File: src/rtl/vend_controller.sv
// Vending transaction sequencer: credit accumulation, purchase check, dispense/change handshakes, operator table access.
// Optional idle auto-refund in COLLECT is enabled by defining VEND_TIMEOUT_EN.
module vend_controller #(
    parameter int          NUM_ITEMS     = 4,
    parameter logic [3:0]  DEFAULT_PRICE = 4'd2,
    parameter int          TIMEOUT       = 255
) (
    input  logic        i_clk,
    input  logic        i_rst_n,
    input  logic        i_coin_valid,
    input  logic [3:0]  i_coin_value,
    input  logic        i_sel_valid,
    input  logic [1:0]  i_sel_item,
    input  logic [3:0]  i_sel_qty,
    input  logic        i_cancel,
    input  logic        i_dispense_ack,
    input  logic        i_admin_req,
    input  logic        i_restock_valid,
    input  logic        i_price_wr,
    input  logic [1:0]  i_adm_item,
    input  logic [3:0]  i_adm_value,
    output logic        o_dispense_valid,
    output logic [1:0]  o_dispense_item,
    output logic [3:0]  o_dispense_qty,
    output logic        o_change_valid,
    output logic [3:0]  o_change_amount,
    output logic        o_coin_reject,
    output logic        o_redlight,
    output logic [3:0]  o_credit,
    output logic [10:0] o_machine_money,
    output logic        o_admin_active
);

    typedef enum logic [2:0] {
        S_IDLE, S_COLLECT, S_CHECK, S_DISPENSE, S_REFUND, S_ADMIN
    } state_t;

    if (TIMEOUT < 1 || TIMEOUT > 65535) begin : g_bad_timeout
        $error("vend_controller: TIMEOUT out of range 1..65535");
    end

    state_t      r_state;
    logic [3:0]  r_credit;
    logic [10:0] r_money;
    logic [3:0]  r_supply [NUM_ITEMS];
    logic [3:0]  r_price  [NUM_ITEMS];
    logic [1:0]  r_sel_item;
    logic [3:0]  r_sel_qty;
    logic        r_dispense_valid;
    logic        r_change_valid;
    logic [3:0]  r_change_amount;
    logic        r_coin_reject;
    logic        r_redlight;
    logic        r_admin_active;
`ifdef VEND_TIMEOUT_EN
    logic [15:0] r_timer;
`endif

    logic [7:0]  w_cost;
    logic        w_pass;
    logic [11:0] w_money_sum;
    logic [4:0]  w_coin_sum;
    logic [4:0]  w_restock_sum;

    always_comb begin
        w_cost        = {4'b0, r_price[r_sel_item]} * {4'b0, r_sel_qty};
        w_pass        = (r_sel_qty != 4'd0) && ({4'b0, r_credit} >= w_cost)
                        && (r_supply[r_sel_item] >= r_sel_qty);
        w_money_sum   = {1'b0, r_money} + {4'b0, w_cost};
        w_coin_sum    = {1'b0, r_credit} + {1'b0, i_coin_value};
        w_restock_sum = {1'b0, r_supply[i_adm_item]} + {1'b0, i_adm_value};
    end

    always_ff @(posedge i_clk) begin
        if (!i_rst_n) begin
            r_state          <= S_IDLE;
            r_credit         <= 4'd0;
            r_money          <= 11'd0;
            r_sel_item       <= 2'd0;
            r_sel_qty        <= 4'd0;
            r_dispense_valid <= 1'b0;
            r_change_valid   <= 1'b0;
            r_change_amount  <= 4'd0;
            r_coin_reject    <= 1'b0;
            r_redlight       <= 1'b0;
            r_admin_active   <= 1'b0;
            for (int i = 0; i < NUM_ITEMS; i++) begin
                r_supply[i] <= 4'd0;
                r_price[i]  <= DEFAULT_PRICE;
            end
`ifdef VEND_TIMEOUT_EN
            r_timer          <= 16'd0;
`endif
        end else begin
            // Any coin not explicitly accepted below is bounced next cycle.
            r_coin_reject  <= i_coin_valid;
            r_change_valid <= 1'b0;
            case (r_state)
                S_IDLE: begin
                    if (i_admin_req) begin
                        r_admin_active <= 1'b1;
                        r_state        <= S_ADMIN;
                    end else if (i_coin_valid) begin
                        r_credit      <= i_coin_value;
                        r_coin_reject <= 1'b0;
                        r_state       <= S_COLLECT;
`ifdef VEND_TIMEOUT_EN
                        r_timer       <= 16'd0;
`endif
                    end
                end
                S_COLLECT: begin
                    if (i_cancel) begin
                        r_change_valid  <= 1'b1;
                        r_change_amount <= r_credit;
                        r_state         <= S_REFUND;
                    end else if (i_sel_valid) begin
                        r_sel_item <= i_sel_item;
                        r_sel_qty  <= i_sel_qty;
                        r_state    <= S_CHECK;
                    end else if (i_coin_valid) begin
                        if (w_coin_sum <= 5'd15) begin
                            r_credit      <= w_coin_sum[3:0];
                            r_coin_reject <= 1'b0;
                        end
`ifdef VEND_TIMEOUT_EN
                        r_timer <= 16'd0;
`endif
                    end
`ifdef VEND_TIMEOUT_EN
                    else if (r_timer == 16'(TIMEOUT - 1)) begin
                        r_change_valid  <= 1'b1;
                        r_change_amount <= r_credit;
                        r_state         <= S_REFUND;
                    end else begin
                        r_timer <= r_timer + 16'd1;
                    end
`endif
                end
                S_CHECK: begin
                    if (w_pass) begin
                        r_supply[r_sel_item] <= r_supply[r_sel_item] - r_sel_qty;
                        r_credit             <= r_credit - w_cost[3:0];
                        r_money              <= (w_money_sum > 12'd2047) ? 11'd2047 : w_money_sum[10:0];
                        r_redlight           <= 1'b0;
                        r_dispense_valid     <= 1'b1;
                        r_state              <= S_DISPENSE;
                    end else begin
                        r_redlight <= 1'b1;
                        r_state    <= S_COLLECT;
`ifdef VEND_TIMEOUT_EN
                        r_timer    <= 16'd0;
`endif
                    end
                end
                S_DISPENSE: begin
                    if (i_dispense_ack) begin
                        r_dispense_valid <= 1'b0;
                        r_change_valid   <= 1'b1;
                        r_change_amount  <= r_credit;
                        r_state          <= S_REFUND;
                    end
                end
                S_REFUND: begin
                    r_credit <= 4'd0;
                    r_state  <= S_IDLE;
                end
                S_ADMIN: begin
                    if (i_restock_valid)
                        r_supply[i_adm_item] <= (w_restock_sum > 5'd15) ? 4'd15 : w_restock_sum[3:0];
                    if (i_price_wr)
                        r_price[i_adm_item] <= i_adm_value;
                    if (!i_admin_req) begin
                        r_admin_active <= 1'b0;
                        r_state        <= S_IDLE;
                    end
                end
                default: r_state <= S_IDLE;
            endcase
        end
    end

    assign o_dispense_valid = r_dispense_valid;
    assign o_dispense_item  = r_sel_item;
    assign o_dispense_qty   = r_sel_qty;
    assign o_change_valid   = r_change_valid;
    assign o_change_amount  = r_change_amount;
    assign o_coin_reject    = r_coin_reject;
    assign o_redlight       = r_redlight;
    assign o_credit         = r_credit;
    assign o_machine_money  = r_money;
    assign o_admin_active   = r_admin_active;

endmodule

File: config.mk
export PLATFORM = ihp-sg13g2
export DESIGN_NAME = vend_controller
export DESIGN_NICKNAME = d
export VERILOG_FILES = /design/src/rtl/vend_controller.sv
export SDC_FILE = /design/constraint.sdc
export NUM_CORES = 1
export LEC_CHECK = 0
export ABC_AREA = 1
export BUFFER_PORTS_ARGS = -buffer_cell sg13g2_buf_2
export CAP_MARGIN = 0
export CORE_MARGIN = 20
export CORE_UTILIZATION = 65
export CTS_CLUSTER_SIZE = 6
export DETAILED_ROUTE_END_ITERATION = 10
export GPL_TIMING_DRIVEN = 1
export PLACE_DENSITY = 0.95
export SETUP_SLACK_MARGIN = 0.02
export SLEW_MARGIN = 20
export SYNTH_ARGS = -nofsm -noshare
export SYNTH_HDL_FRONTEND = slang
export SYNTH_SLANG_ARGS = --single-unit
File: constraint.sdc
create_clock -name i_clk -period 5.9 [get_ports i_clk]
set_clock_uncertainty 0.15 [all_clocks]
set_input_delay 1.18 -clock i_clk [delete_from_list [all_inputs] [get_ports i_clk]]
set_output_delay 1.18 -clock i_clk [all_outputs]
set_load 0.03 [all_outputs]
Word-level counts from Yosys, hierarchy flattened
Memory sizes are Yosys's and may differ from the RTL's. A register that Yosys moved wholly into a read port is not among the register bits.
Cells that the tools add are included.

word-level totals
  flip-flop bits (word level) = 33
  bits in writable memories = 32
  output and inout bits = 30
  memories kept = 2

memory list
  memory    words  width  rd ports  clocked after memory_dff  write ports  RTL line  RTL
  r_price   4      4      1         1                         4            46        logic [3:0] r_price [NUM_ITEMS];
  r_supply  4      4      2         1                         4            45        logic [3:0] r_supply [NUM_ITEMS];

operators by class
  add/sub/neg operators = 5
  multipliers = 1
  order comparisons = 5
  equality and inequality tests = 18
  multiplexer cells = 63
  bitwise logic cells = 1
  reductions and logical operators = 18

operators with widths
  kind                                                              number
  2-to-1 mux 4 bit                                                  13
  2-to-1 mux 1 bit                                                  28
  inequality test 2 bit (second input constant)                     11
  2-to-1 mux 3 bit                                                  6
  2-to-1 mux 2 bit                                                  8
  one-hot mux 4 bit (4 select lines)                                1
  one-hot mux 3 bit (5 select lines)                                1
  adder 11 x 8 -> 12 bit                                            1
  greater-than comparator 12 x 11 -> 1 bit (second input constant)  1
  AND reduction 3 bit                                               4
  OR reduction 4 bit                                                3
  2-to-1 mux 11 bit                                                 1
  adder 4 x 4 -> 5 bit                                              2
  greater-or-equal comparator 4 x 8 -> 1 bit                        1
  multiplier 4 x 4 -> 8 bit                                         1
  one-hot mux 1 bit (2 select lines)                                4
  one-hot mux 4 bit (2 select lines)                                1
  AND reduction 8 bit                                               1
  nonzero test 4 bit                                                2
  subtractor 4 bit                                                  2
  equality test 3 x 2 -> 1 bit (second input constant)              2
  equality test 3 bit (second input constant)                       2
  inequality test 3 bit (second input constant)                     2
  nonzero test 2 bit                                                3
  9 further kinds                                                   10

Depth between registers and ports, before layout
Gate-level depths: netlist of run 1.

  depth after elaboration = 11
  depth in mapped cells = 28

Worst setup path before layout of run 1
No wires, ideal clock.

  kind = input-to-reg
  from = input port i_adm_item[0]
  to = memory r_supply[3][2]
  data arrival time = 2345 ps
  required time = 5628 ps
  slack = 3283 ps
  cell stages on the path = 12
  path buffers = 2
  cell sequence = buf_1 buf_1 o21ai_1 nand3_1 nor2b_1 nand2_1 nand2_1 a21oi_1 a21oi_1 nand2b_2 nor3_1 nor2_1

RTL lines
  item         RTL line  RTL
  from (decl)  20        input logic [1:0] i_adm_item,
  to (decl)    45

==> impl_metrics.tcl, run 1 <==
set metrics [dict create \
    outcome "complete, but fails checks" \
    violations "max-fanout violations" \
    grt_pass1_wl_mm 28.3 \
    n_antenna_cell 0 \
    drtAntennaViolNets 0 \
    syn_inst 671 \
    maxSlewViolCount 0 \
    cts_buffers 17 \
    utilization_pct 78.4 \
    ys_ff_latch 67 \
    yosys_warnings 1 \
    tns_ns 0 \
    core-area_mm2 0.0125 \
    top_usage_layer "Metal2" \
    timing.final.crit_share_pct 56.0 \
    cts_setup_buffers 0 \
    cts_sinks 67 \
    synth_cell_types 33 \
    port-buffer-count 54 \
    worstPathRequired_ns 5.96 \
    place_area_mm2 0.00936 \
    post_drt_wl_per_cell_um 21.7 \
    cap_violations 0 \
    io_pins 55 \
    drc 0 \
    dp.cells 789 \
    endpoint_kind "register" \
    drv_fanout 1 \
    clk_latency_ns 0.34 \
    num-nets-final 833 \
    rows 29 \
    drt-pass1-iter-count 5 \
    ys_seq_area_share_pct 38.5 \
    antenna_found_initial 0 \
    fin_cells 819 \
    dieArea_mm2 0.0239 \
    critPathKind "register to register" \
    cts_resized 0 \
    tightest_slew_ns 0.303 \
    gr-usage-metal2_pct 28.0 \
    areaGrowthSynthToFinish_pct 15.1 \
    die_w_um 155 \
    min_path_type "register to register" \
    tap_cells 0 \
    rsz0062_at_grt "no" \
    num_vias 4853 \
    viasPerCell 5.93 \
    finalSetupViolations 0 \
    grt_overflow 0 \
    p_leak_nw 223 \
    synth_flop_cell "dfrbpq_1" \
    htreeDepth 4 \
    post-dp-hpwl_mm 14.0 \
    hold_buffers 0 \
    avgSynthCellArea_um2 12.7 \
    initial_core_util_pct 68.1 \
    yosysTopAreaCell "dfrbpq_1" \
    use_metal3_pct 14.3 \
    die_h_um 155 \
    gp_congestion 0.518 \
    drive_above_1_share_pct 13.4 \
    cts_tree "done" \
    fillers 561 \
    cp-start-kind "register" \
    wl_mm 17.8 \
    max_freq_mhz 303 \
    path_clk_slew_ns 0.03 \
    fin_area_mm2 0.00982 \
    peakVddDrop_mv 3.07 \
    cts.root.buffer_cell "buf_4" \
    power.density_mw_per_mm2 138 \
    clk_path_buf_depth 2 \
    drt_iter0_markers 363 \
    crit_fanout 8 \
    synth_top_area_share_pct 38.5 \
    slew_headroom_pct 87.9 \
    totalPowerFinal_mw 1.36 \
    grt_max_degree 17 \
    grt_pass1_vias 4564 \
    final_hold_viol_count 0 \
    min_period_ns 3.30 \
    synth_area_leaders "dfrbpq_1 38%, nand2_1 9.8%, a21oi_1 7.2%, o21ai_1 6.2%, nor2_1 6.1%" \
    grt.total_usage_pct 10.3 \
    synthesis.area_mm2 0.00853 \
    use_metal4_pct 0.849 \
    critPathArrivalTime_ns 3.37 \
]
[worst max-delay path, cell delays in order, from the launching register on]
cell and delay (ns):
dfrbpq_1 0.37, buf_1 0.23, nand2_1 0.09, nand3_1 0.08
nand2_2 0.07, nor2_2 0.07, xor2_1 0.15, nand2_1 0.13
nand2_1 0.09, xnor2_1 0.21, nand2_1 0.16, a21oi_1 0.18
a21oi_1 0.13, nor2_1 0.09, nor2b_2 0.14, nand2_2 0.14
nor2_2 0.17, nand2_2 0.08, nand2_2 0.07, buf_1 0.18
nand3_1 0.14, nand2_1 0.07
[metrics by stage]
stage,hold WS [ns],setup WS [ns]
after detailed placement,0.134,2.75
after CTS,0.149,2.70
after floorplan,0.116,3.28
final,0.150,2.60
after global routing,0.161,2.37
after global placement,0.133,2.99
[per-layer routing]
| metal | routed length (µm) | share of wire, % |
|---|---|---|
| Metal4 | 1530 | 8.6 |
| Metal5 | 89 | 0.50 |
| Metal2 | 9130 | 51 |
| Metal3 | 7030 | 40 |
[final cells by class]
type,count,area (µm²),area share [%]
Timing Repair Buffer,70,606,6.17
Clock buffer,17,392,3.99
Tie cell,67,486,4.95
Sequential cell,67,3280,33.4
Inverter,91,539,5.49
Clock inverter,13,70.8,0.721
Multi-Input combinational cell,494,4440,45.3
[sequential cells by signal, summed over array words and instances (netlist names), named ones only]
name	cells
r_supply	16
r_state	3
o_dispense_valid	1
o_admin_active	1
o_machine_money	11
o_change_valid	1
o_coin_reject	1
o_credit	4
o_dispense_item	2
o_change_amount	4
r_price	16
o_redlight	1
o_dispense_qty	4
[worst paths after layout]
path                     to           start  slack, ns  depth (start not counted)
max          r_supply[1][1]        register       2.60                         21
min          r_supply[0][3]  r_supply[0][3]       0.15                          2
max reg2reg  r_supply[1][1]        register       2.60                         21
min reg2reg  r_supply[0][3]  r_supply[0][3]       0.15                          2
[Yosys cell counts, types with 2 or more instances]
cell / number
nand3_1: 50
nor2b_1: 21
nand3b_1: 2
o21ai_1: 58
buf_1: 13
inv_1: 84
inv_2: 5
a221oi_1: 3
and2_1: 4
buf_16: 2
nor2b_2: 2
nand4_1: 4
buf_8: 3
nor3_1: 16
nand2_1: 115
a21o_1: 3
nor2_2: 8
a22oi_1: 5
xor2_1: 10
dfrbpq_1: 67
a21oi_1: 68
nor2_1: 72
nand2_2: 19
nand2b_2: 3
nand2b_1: 6
xnor2_1: 20
or2_1: 2
[kinds of logic after synthesis]
logic type	share of synthesized area [%]
AND/OR/NAND/NOR	31.8
AO/OA/AOI/OAI	15.0
buffers and inverters	9.32
flip-flops	38.5
XOR/XNOR	5.11
multiplexers	0.213
other	0.0851
[cells in the final DEF (no fill, tap or decap), drive strengths merged]
| cell | count |
|---|---|
| nand2 | 134 |
| inv | 104 |
| buf | 87 |
| nor2 | 80 |
| a21oi | 68 |
| dfrbpq | 67 |
| tiehi | 67 |
| o21ai | 58 |
| nand3 | 50 |
| nor2b | 23 |
| xnor2 | 20 |
| nor3 | 16 |
| xor2 | 10 |
| nand2b | 9 |
| a22oi | 5 |
| and2 | 4 |
| nand4 | 4 |
| a21o | 3 |
| a221oi | 3 |
| or2 | 2 |
| nand3b | 2 |
| and3 | 1 |
| mux2 | 1 |
| nor4 | 1 |
[report_power, final]
group | switching, mW | total [mW] | internal (mW)
registers | 0.0317 | 0.705 | 0.673
logic | 0.196 | 0.303 | 0.106
clock network | 0.136 | 0.348 | 0.211
Power figures use the tool's default switching activity.
==> run 2: changes to the inputs <==
--- a/config.mk
+++ b/config.mk
@@ -9,11 +9,11 @@
 export BUFFER_PORTS_ARGS = -buffer_cell sg13g2_buf_2
 export CAP_MARGIN = 0
 export CORE_MARGIN = 20
-export CORE_UTILIZATION = 65
+export CORE_UTILIZATION = 54
 export CTS_CLUSTER_SIZE = 6
 export DETAILED_ROUTE_END_ITERATION = 10
 export GPL_TIMING_DRIVEN = 1
-export PLACE_DENSITY = 0.95
+export PLACE_DENSITY = 0.88
 export SETUP_SLACK_MARGIN = 0.02
 export SLEW_MARGIN = 20
 export SYNTH_ARGS = -nofsm -noshare
==> constraint.sdc (replaced) <==
create_clock -name i_clk -period 3 [get_ports i_clk]
set_clock_uncertainty 0.15 [all_clocks]
set_input_delay 0.6 -clock i_clk [delete_from_list [all_inputs] [get_ports i_clk]]
set_output_delay 0.6 -clock i_clk [all_outputs]
set_load 0.03 [all_outputs]
==> impl_metrics.tcl, run 2 (synthesis gave the netlist of run 1 again) <==
set metrics [dict create \
    timing.final.crit_share_pct 94.7 \
    drt-pass1-iter-count 4 \
    fin_cells 848 \
    path_cells "buf_8 -> inv_16 -> nand2_2 -> nand3_1 -> nand2_2 -> nor2_2 -> nand2_2 -> nand2_2 -> nand2_1 -> nand3_1 -> nand3_1 -> nand3_1 -> a21oi_2 -> xnor2_1 -> nor3_2 -> nand3b_1 -> nor2b_2 -> nand2_2 -> buf_4 -> nand2_2 -> nand3_1 -> buf_1 -> nor3_1 -> nor2_1" \
    slew_headroom_pct 89.8 \
    htreeDepth 4 \
    max_stage_delay_ns 0.21 \
    hold_slack_ns 0.144 \
    multiInputGateArea_mm2 0.00447 \
    viasPerCell 5.86 \
    fillers 789 \
    min_period_ns 2.84 \
    dieArea_mm2 0.0274 \
    final_hold_viol_count 0 \
    layout_commonest_cell "nand2_1" \
    path_clk_slew_ns 0.04 \
    clk_path_buf_depth 2 \
    cts_buffers 17 \
    cts_tree "done" \
    wl_metal2_mm 9.63 \
    highest_layer "Metal4" \
    layout_setup_ws_ns 0.159 \
    crit_fanout 7 \
    drv_fanout 1 \
    rows 32 \
    critPathArrivalTime_ns 2.91 \
    num-nets-final 862 \
    drc 0 \
    wl_mm 18.5 \
    antenna_found_initial 0 \
    fin_area_mm2 0.0101 \
    drtAntennaViolNets 0 \
    core-area_mm2 0.0152 \
    areaGrowthSynthToFinish_pct 18.4 \
    dp_slack_ns -0.00686 \
    final-seq-area_mm2 0.00329 \
    grt.total_usage_pct 8.88 \
    die_w_um 166 \
    critPathSlowestCell "dfrbpq_2" \
    drive_above_1_share_pct 14.6 \
    cts_sinks 67 \
    dp.cells 789 \
    p_leak_nw 366 \
    outcome "complete, but fails checks" \
    place_area_mm2 0.00936 \
    port-buffer-count 54 \
    io_pins 55 \
    grt_pass1_wl_mm 28.6 \
    violations "max-fanout violations" \
    endpoint_kind "register" \
    peakVddDrop_mv 5.13 \
    post-dp-hpwl_mm 14.5 \
    cap_violations 0 \
    finalSetupViolations 0 \
    tns_ns 0 \
    grt_overflow 0 \
    route.metal4.wl_mm 1.61 \
    mostFrequentLayoutCells "114 x nand2_1, 96 x inv_1, 72 x nor2_1, 67 x tiehi, 66 x a21oi_1" \
    min_path_type "register to register" \
    crit_top_cell "nand2_2" \
    gp_congestion 0.511 \
    dr_wl_metal3_mm 7.23 \
    hold_buffers 0 \
    grt_max_degree 17 \
    tap_cells 0 \
    die_h_um 166 \
    cp-start-kind "register" \
    post_drt_wl_per_cell_um 21.8 \
    clk_latency_ns 0.34 \
    num_vias 4970 \
    critPathKind "register to register" \
    worstPathRequired_ns 3.07 \
    n_antenna_cell 0 \
    cts.root.buffer_cell "buf_4" \
    initial_core_util_pct 56.3 \
    maxSlewViolCount 0 \
    tightest_slew_ns 0.256 \
    drt_iter0_markers 258 \
    power.density_mw_per_mm2 267 \
    grt_pass1_vias 4569 \
    max_freq_mhz 352 \
]
run 2: cell types whose count changed in the layout (fill, tap and decap cells not counted), moves of 2 or more:
cell / previous run / this run
a21oi_1: 68 / 66
a21oi_2: 0 / 2
buf_1: 16 / 38
buf_2: 54 / 58
buf_4: 1 / 3
dfrbpq_1: 67 / 65
dfrbpq_2: 0 / 2
run 2: per-layer routing:
metal   vias to the layer above  track usage (%)
Metal5                        -                0
Metal4                        0            0.619
Metal3                      282             12.8
Metal2                     2194             23.5
Metal1                     2494                -
run 2: what timing repair did:
item | CTS | global route
setup buffers | 7 | 22
setup endpoints to repair | 16 | 28
pin swaps | 1 | 19
cloned | 0 | 0
gates resized for setup | 1 | 11
hold endpoints to repair | 0 | 0
run 2: through the flow:
stage	util [%]	power (mW)
4_1_cts	65.2	2.68
6_report	66.6	2.69
5_1_grt	66.6	2.82
3_3_place_gp	61.8	1.95
2_1_floorplan	-	1.83
3_5_place_dp	61.8	1.99
run 2: path summary, 6_finish.rpt:
| kind | startpoint | endpoint | slack (ns) | cells after the start |
|---|---|---|---|---|
| max | register | r_supply[3][1] | 0.16 | 24 |
| min | r_supply[2][1] | r_supply[2][1] | 0.14 | 2 |
| max reg2reg | register | r_supply[3][1] | 0.16 | 24 |
| min reg2reg | r_supply[2][1] | r_supply[2][1] | 0.14 | 2 |
run 2: worst max-delay path: cells and delay by family, from the launching register on:
| kind | cells | cell delay, ns |
|---|---|---|
| compound gates | 1 | 0.13 |
| flops | 1 | 0.21 |
| xor+xnor | 1 | 0.15 |
| buf+inv | 4 | 0.36 |
| simple gates | 18 | 1.74 |
run 2: cell type report:
cell class / count / share of cell area (%)
inverter: 91 / 5.36
clock buffer: 17 / 3.88
timing repair buffer: 99 / 8.47
sequential: 67 / 32.5
clock inverter: 13 / 0.701
multi-input combinational: 494 / 44.2
tie: 67 / 4.82
run 2: power by group:
group          switching (mW)  internal (mW)
combinational           0.399          0.221
sequential             0.0594           1.32
clock                   0.272          0.415
==> run 3: changes to the inputs <==
--- a/config.mk
+++ b/config.mk
@@ -5,11 +5,10 @@
 export SDC_FILE = /design/constraint.sdc
 export NUM_CORES = 1
 export LEC_CHECK = 0
-export ABC_AREA = 1
 export BUFFER_PORTS_ARGS = -buffer_cell sg13g2_buf_2
 export CAP_MARGIN = 0
 export CORE_MARGIN = 20
-export CORE_UTILIZATION = 54
+export CORE_UTILIZATION = 55
 export CTS_CLUSTER_SIZE = 6
 export DETAILED_ROUTE_END_ITERATION = 10
 export GPL_TIMING_DRIVEN = 1
==> impl_metrics.tcl, run 3 <==
set metrics [dict create \
    outcome "complete, but fails checks" \
    violations "max-fanout violations" \
    num-nets-final 904 \
    drive_above_1_share_pct 12.5 \
    drv_fanout 1 \
    hold_slack_ns 0.141 \
    slew_headroom_pct 79.7 \
    htreeDepth 4 \
    cts.root.buffer_cell "buf_4" \
    drt-pass1-iter-count 5 \
    ys_ff_latch 67 \
    finalSetupViolations 0 \
    grt_overflow 0 \
    synth_cell_types 35 \
    tap_cells 0 \
    io_pins 55 \
    crit_fanout 7 \
    yosysTopAreaCell "dfrbpq_1" \
    critPathArrivalTime_ns 2.91 \
    tightest_slew_ns 0.509 \
    dp_slack_ns -0.105 \
    post_drt_wl_per_cell_um 25.9 \
    peakVddDrop_mv 2.53 \
    synth_area_leaders "dfrbpq_1 33%, o21ai_1 7.0%, mux2_1 5.7%, a21oi_1 5.0%, xnor2_1 4.8%" \
    cap_violations 0 \
    drt_iter0_markers 458 \
    antenna_found_initial 0 \
    worstPathRequired_ns 3.04 \
    use_metal4_pct 0.547 \
    whs_path_depth 2 \
    wl_mm 23.0 \
    num_vias 5885 \
    utilization_pct 67.5 \
    viasPerCell 6.61 \
    syn_inst 705 \
    cp-start-kind "register" \
    avgSynthCellArea_um2 14.1 \
    gp_congestion 0.525 \
    layout_commonest_cell "o21ai_1" \
    cts_buffers 17 \
    route.metal4.wl_mm 2.07 \
    clk_path_buf_depth 2 \
    gr-usage-metal2_pct 27.3 \
    max_stage_delay_ns 0.26 \
    min_path_type "register to register" \
    clk_latency_ns 0.33 \
    synth_flop_cell "dfrbpq_1" \
    critPathKind "register to register" \
    drtAntennaViolNets 0 \
    grt_pass1_wl_mm 35.4 \
    dp.cells 829 \
    areaGrowthSynthToFinish_pct 17.1 \
    synth_top_area_share_pct 33.1 \
    fin_cells 890 \
    hold_buffers 0 \
    wl_metal2_mm 11.8 \
    final_hold_viol_count 0 \
    r2r_cells 16 \
    p_leak_nw 416 \
    grt.total_usage_pct 9.89 \
    synth_common_cells "77 x o21ai_1, 67 x dfrbpq_1, 63 x nand2_1, 60 x nor2_1, 55 x a21oi_1" \
    path_clk_slew_ns 0.03 \
    max_freq_mhz 348 \
    post-dp-hpwl_mm 17.3 \
    totalPowerFinal_mw 2.21 \
    min_from "o_redlight" \
    initial_core_util_pct 57.6 \
    core-area_mm2 0.0172 \
    die_w_um 174 \
    ys_seq_area_share_pct 33.1 \
    endpoint_kind "register" \
    yosys_warnings 1 \
    dr_wl_metal3_mm 9.12 \
    port-buffer-count 54 \
    grt_max_degree 17 \
    fin_area_mm2 0.0116 \
    hold_end "o_redlight" \
    rrSetupSlack_ns 0.13 \
    die_h_um 174 \
    drc 0 \
    tns_ns 0 \
    reg2reg_to "o_machine_money[1]" \
    maxSlewViolCount 0 \
    path_cells "buf_4 -> mux4_1 -> buf_1 -> a21oi_1 -> o21ai_1 -> nand3_1 -> mux2_1 -> nand4_1 -> and2_1 -> nor2b_2 -> buf_1 -> a21oi_1 -> a221oi_1 -> buf_2 -> nor2_2 -> a221oi_1" \
    use_metal3_pct 13.5 \
    place_area_mm2 0.0108 \
    critPathSlowestCell "o21ai_1" \
    min_period_ns 2.87 \
    synth_most_common_cell "o21ai_1" \
    synthesis.area_mm2 0.00992 \
    timing.final.crit_share_pct 95.8 \
    layout_setup_ws_ns 0.126 \
    cts_tree "done" \
    cts_sinks 67 \
    grt_pass1_vias 5456 \
    dieArea_mm2 0.0304 \
    rows 34 \
    n_antenna_cell 0 \
    top_usage_layer "Metal2" \
    power.density_mw_per_mm2 190 \
    mostFrequentLayoutCells "77 x o21ai_1, 72 x buf_2, 67 x tiehi, 65 x dfrbpq_1, 65 x buf_1" \
]
[run 3: cell types whose count changed in the layout (fill, tap and decap cells not counted), sizes merged, moves of 29 or more]
cell and change:
buf +42, and2 +29, nand2 -69, mux2 +30, inv -58
[run 3: area by class of cell]
type | instances | area, µm²
clock buffers | 17 | 392
tie cells | 67 | 486
multi-input cells | 552 | 6000
repair buffers | 141 | 1200
flip-flops and latches | 67 | 3290
clock inverters | 13 | 70.8
inverters | 33 | 181
fillers | 828 | 5590
[run 3: critical path: cells and delay by family, from the launching register on]
kind / cells / cell delay [ns]
multiplexers: 2 / 0.36
AO/OA/AOI/OAI: 5 / 0.72
AND/OR/NAND/NOR: 5 / 0.66
buffers and inverters: 4 / 0.60
flip-flops: 1 / 0.23
[run 3: worst max-delay path by stage]
stage	to	from	slack, ns	cells after the start
2_1_floorplan	r_supply[2][0]	o_dispense_qty[1]	0.18	16
3_3_place_gp	o_machine_money[2]	register	0.09	15
3_5_place_dp	o_machine_money[1]	register	-0.10	16
4_1_cts	o_machine_money[1]	register	0.03	17
5_1_grt	o_credit[0]	register	-0.06	16
6_report	o_machine_money[1]	register	0.13	16
[run 3: where the power goes]
group / switching (mW) / internal, mW
sequential: 0.0190 / 1.23
clock: 0.280 / 0.415
combinational: 0.156 / 0.109
total: 0.454 / 1.75
[run 3: logic make-up (layout without fill, tap and decap cells)]
| logic type | Yosys count | after routing | synth area share (%) |
|---|---|---|---|
| AND/OR/NAND/NOR | 287 | 287 | 25.4 |
| AO/OA/AOI/OAI | 181 | 181 | 18.4 |
| buffers and inverters | 85 | 204 | 6.84 |
| flip-flops | 67 | 67 | 33.1 |
| multiplexers | 43 | 43 | 10.3 |
| XOR/XNOR | 41 | 41 | 6.00 |
| other | 1 | 67 | 0.0732 |
[run 3: repair_timing]
item / in CTS / in global routing
gates cloned: 0 / 0
pin swaps: 4 / 8
setup buffers: 14 / 17
endpoints found under the setup margin: 25 / 33
gates resized for setup: 5 / 17
[run 3: metal layers]
| layer | up-vias | share of wire [%] |
|---|---|---|
| Metal5 | - | 0.070 |
| Metal3 | 377 | 40 |
| Metal4 | 2 | 9.0 |
| Metal2 | 2663 | 51 |
| Metal1 | 2843 | - |
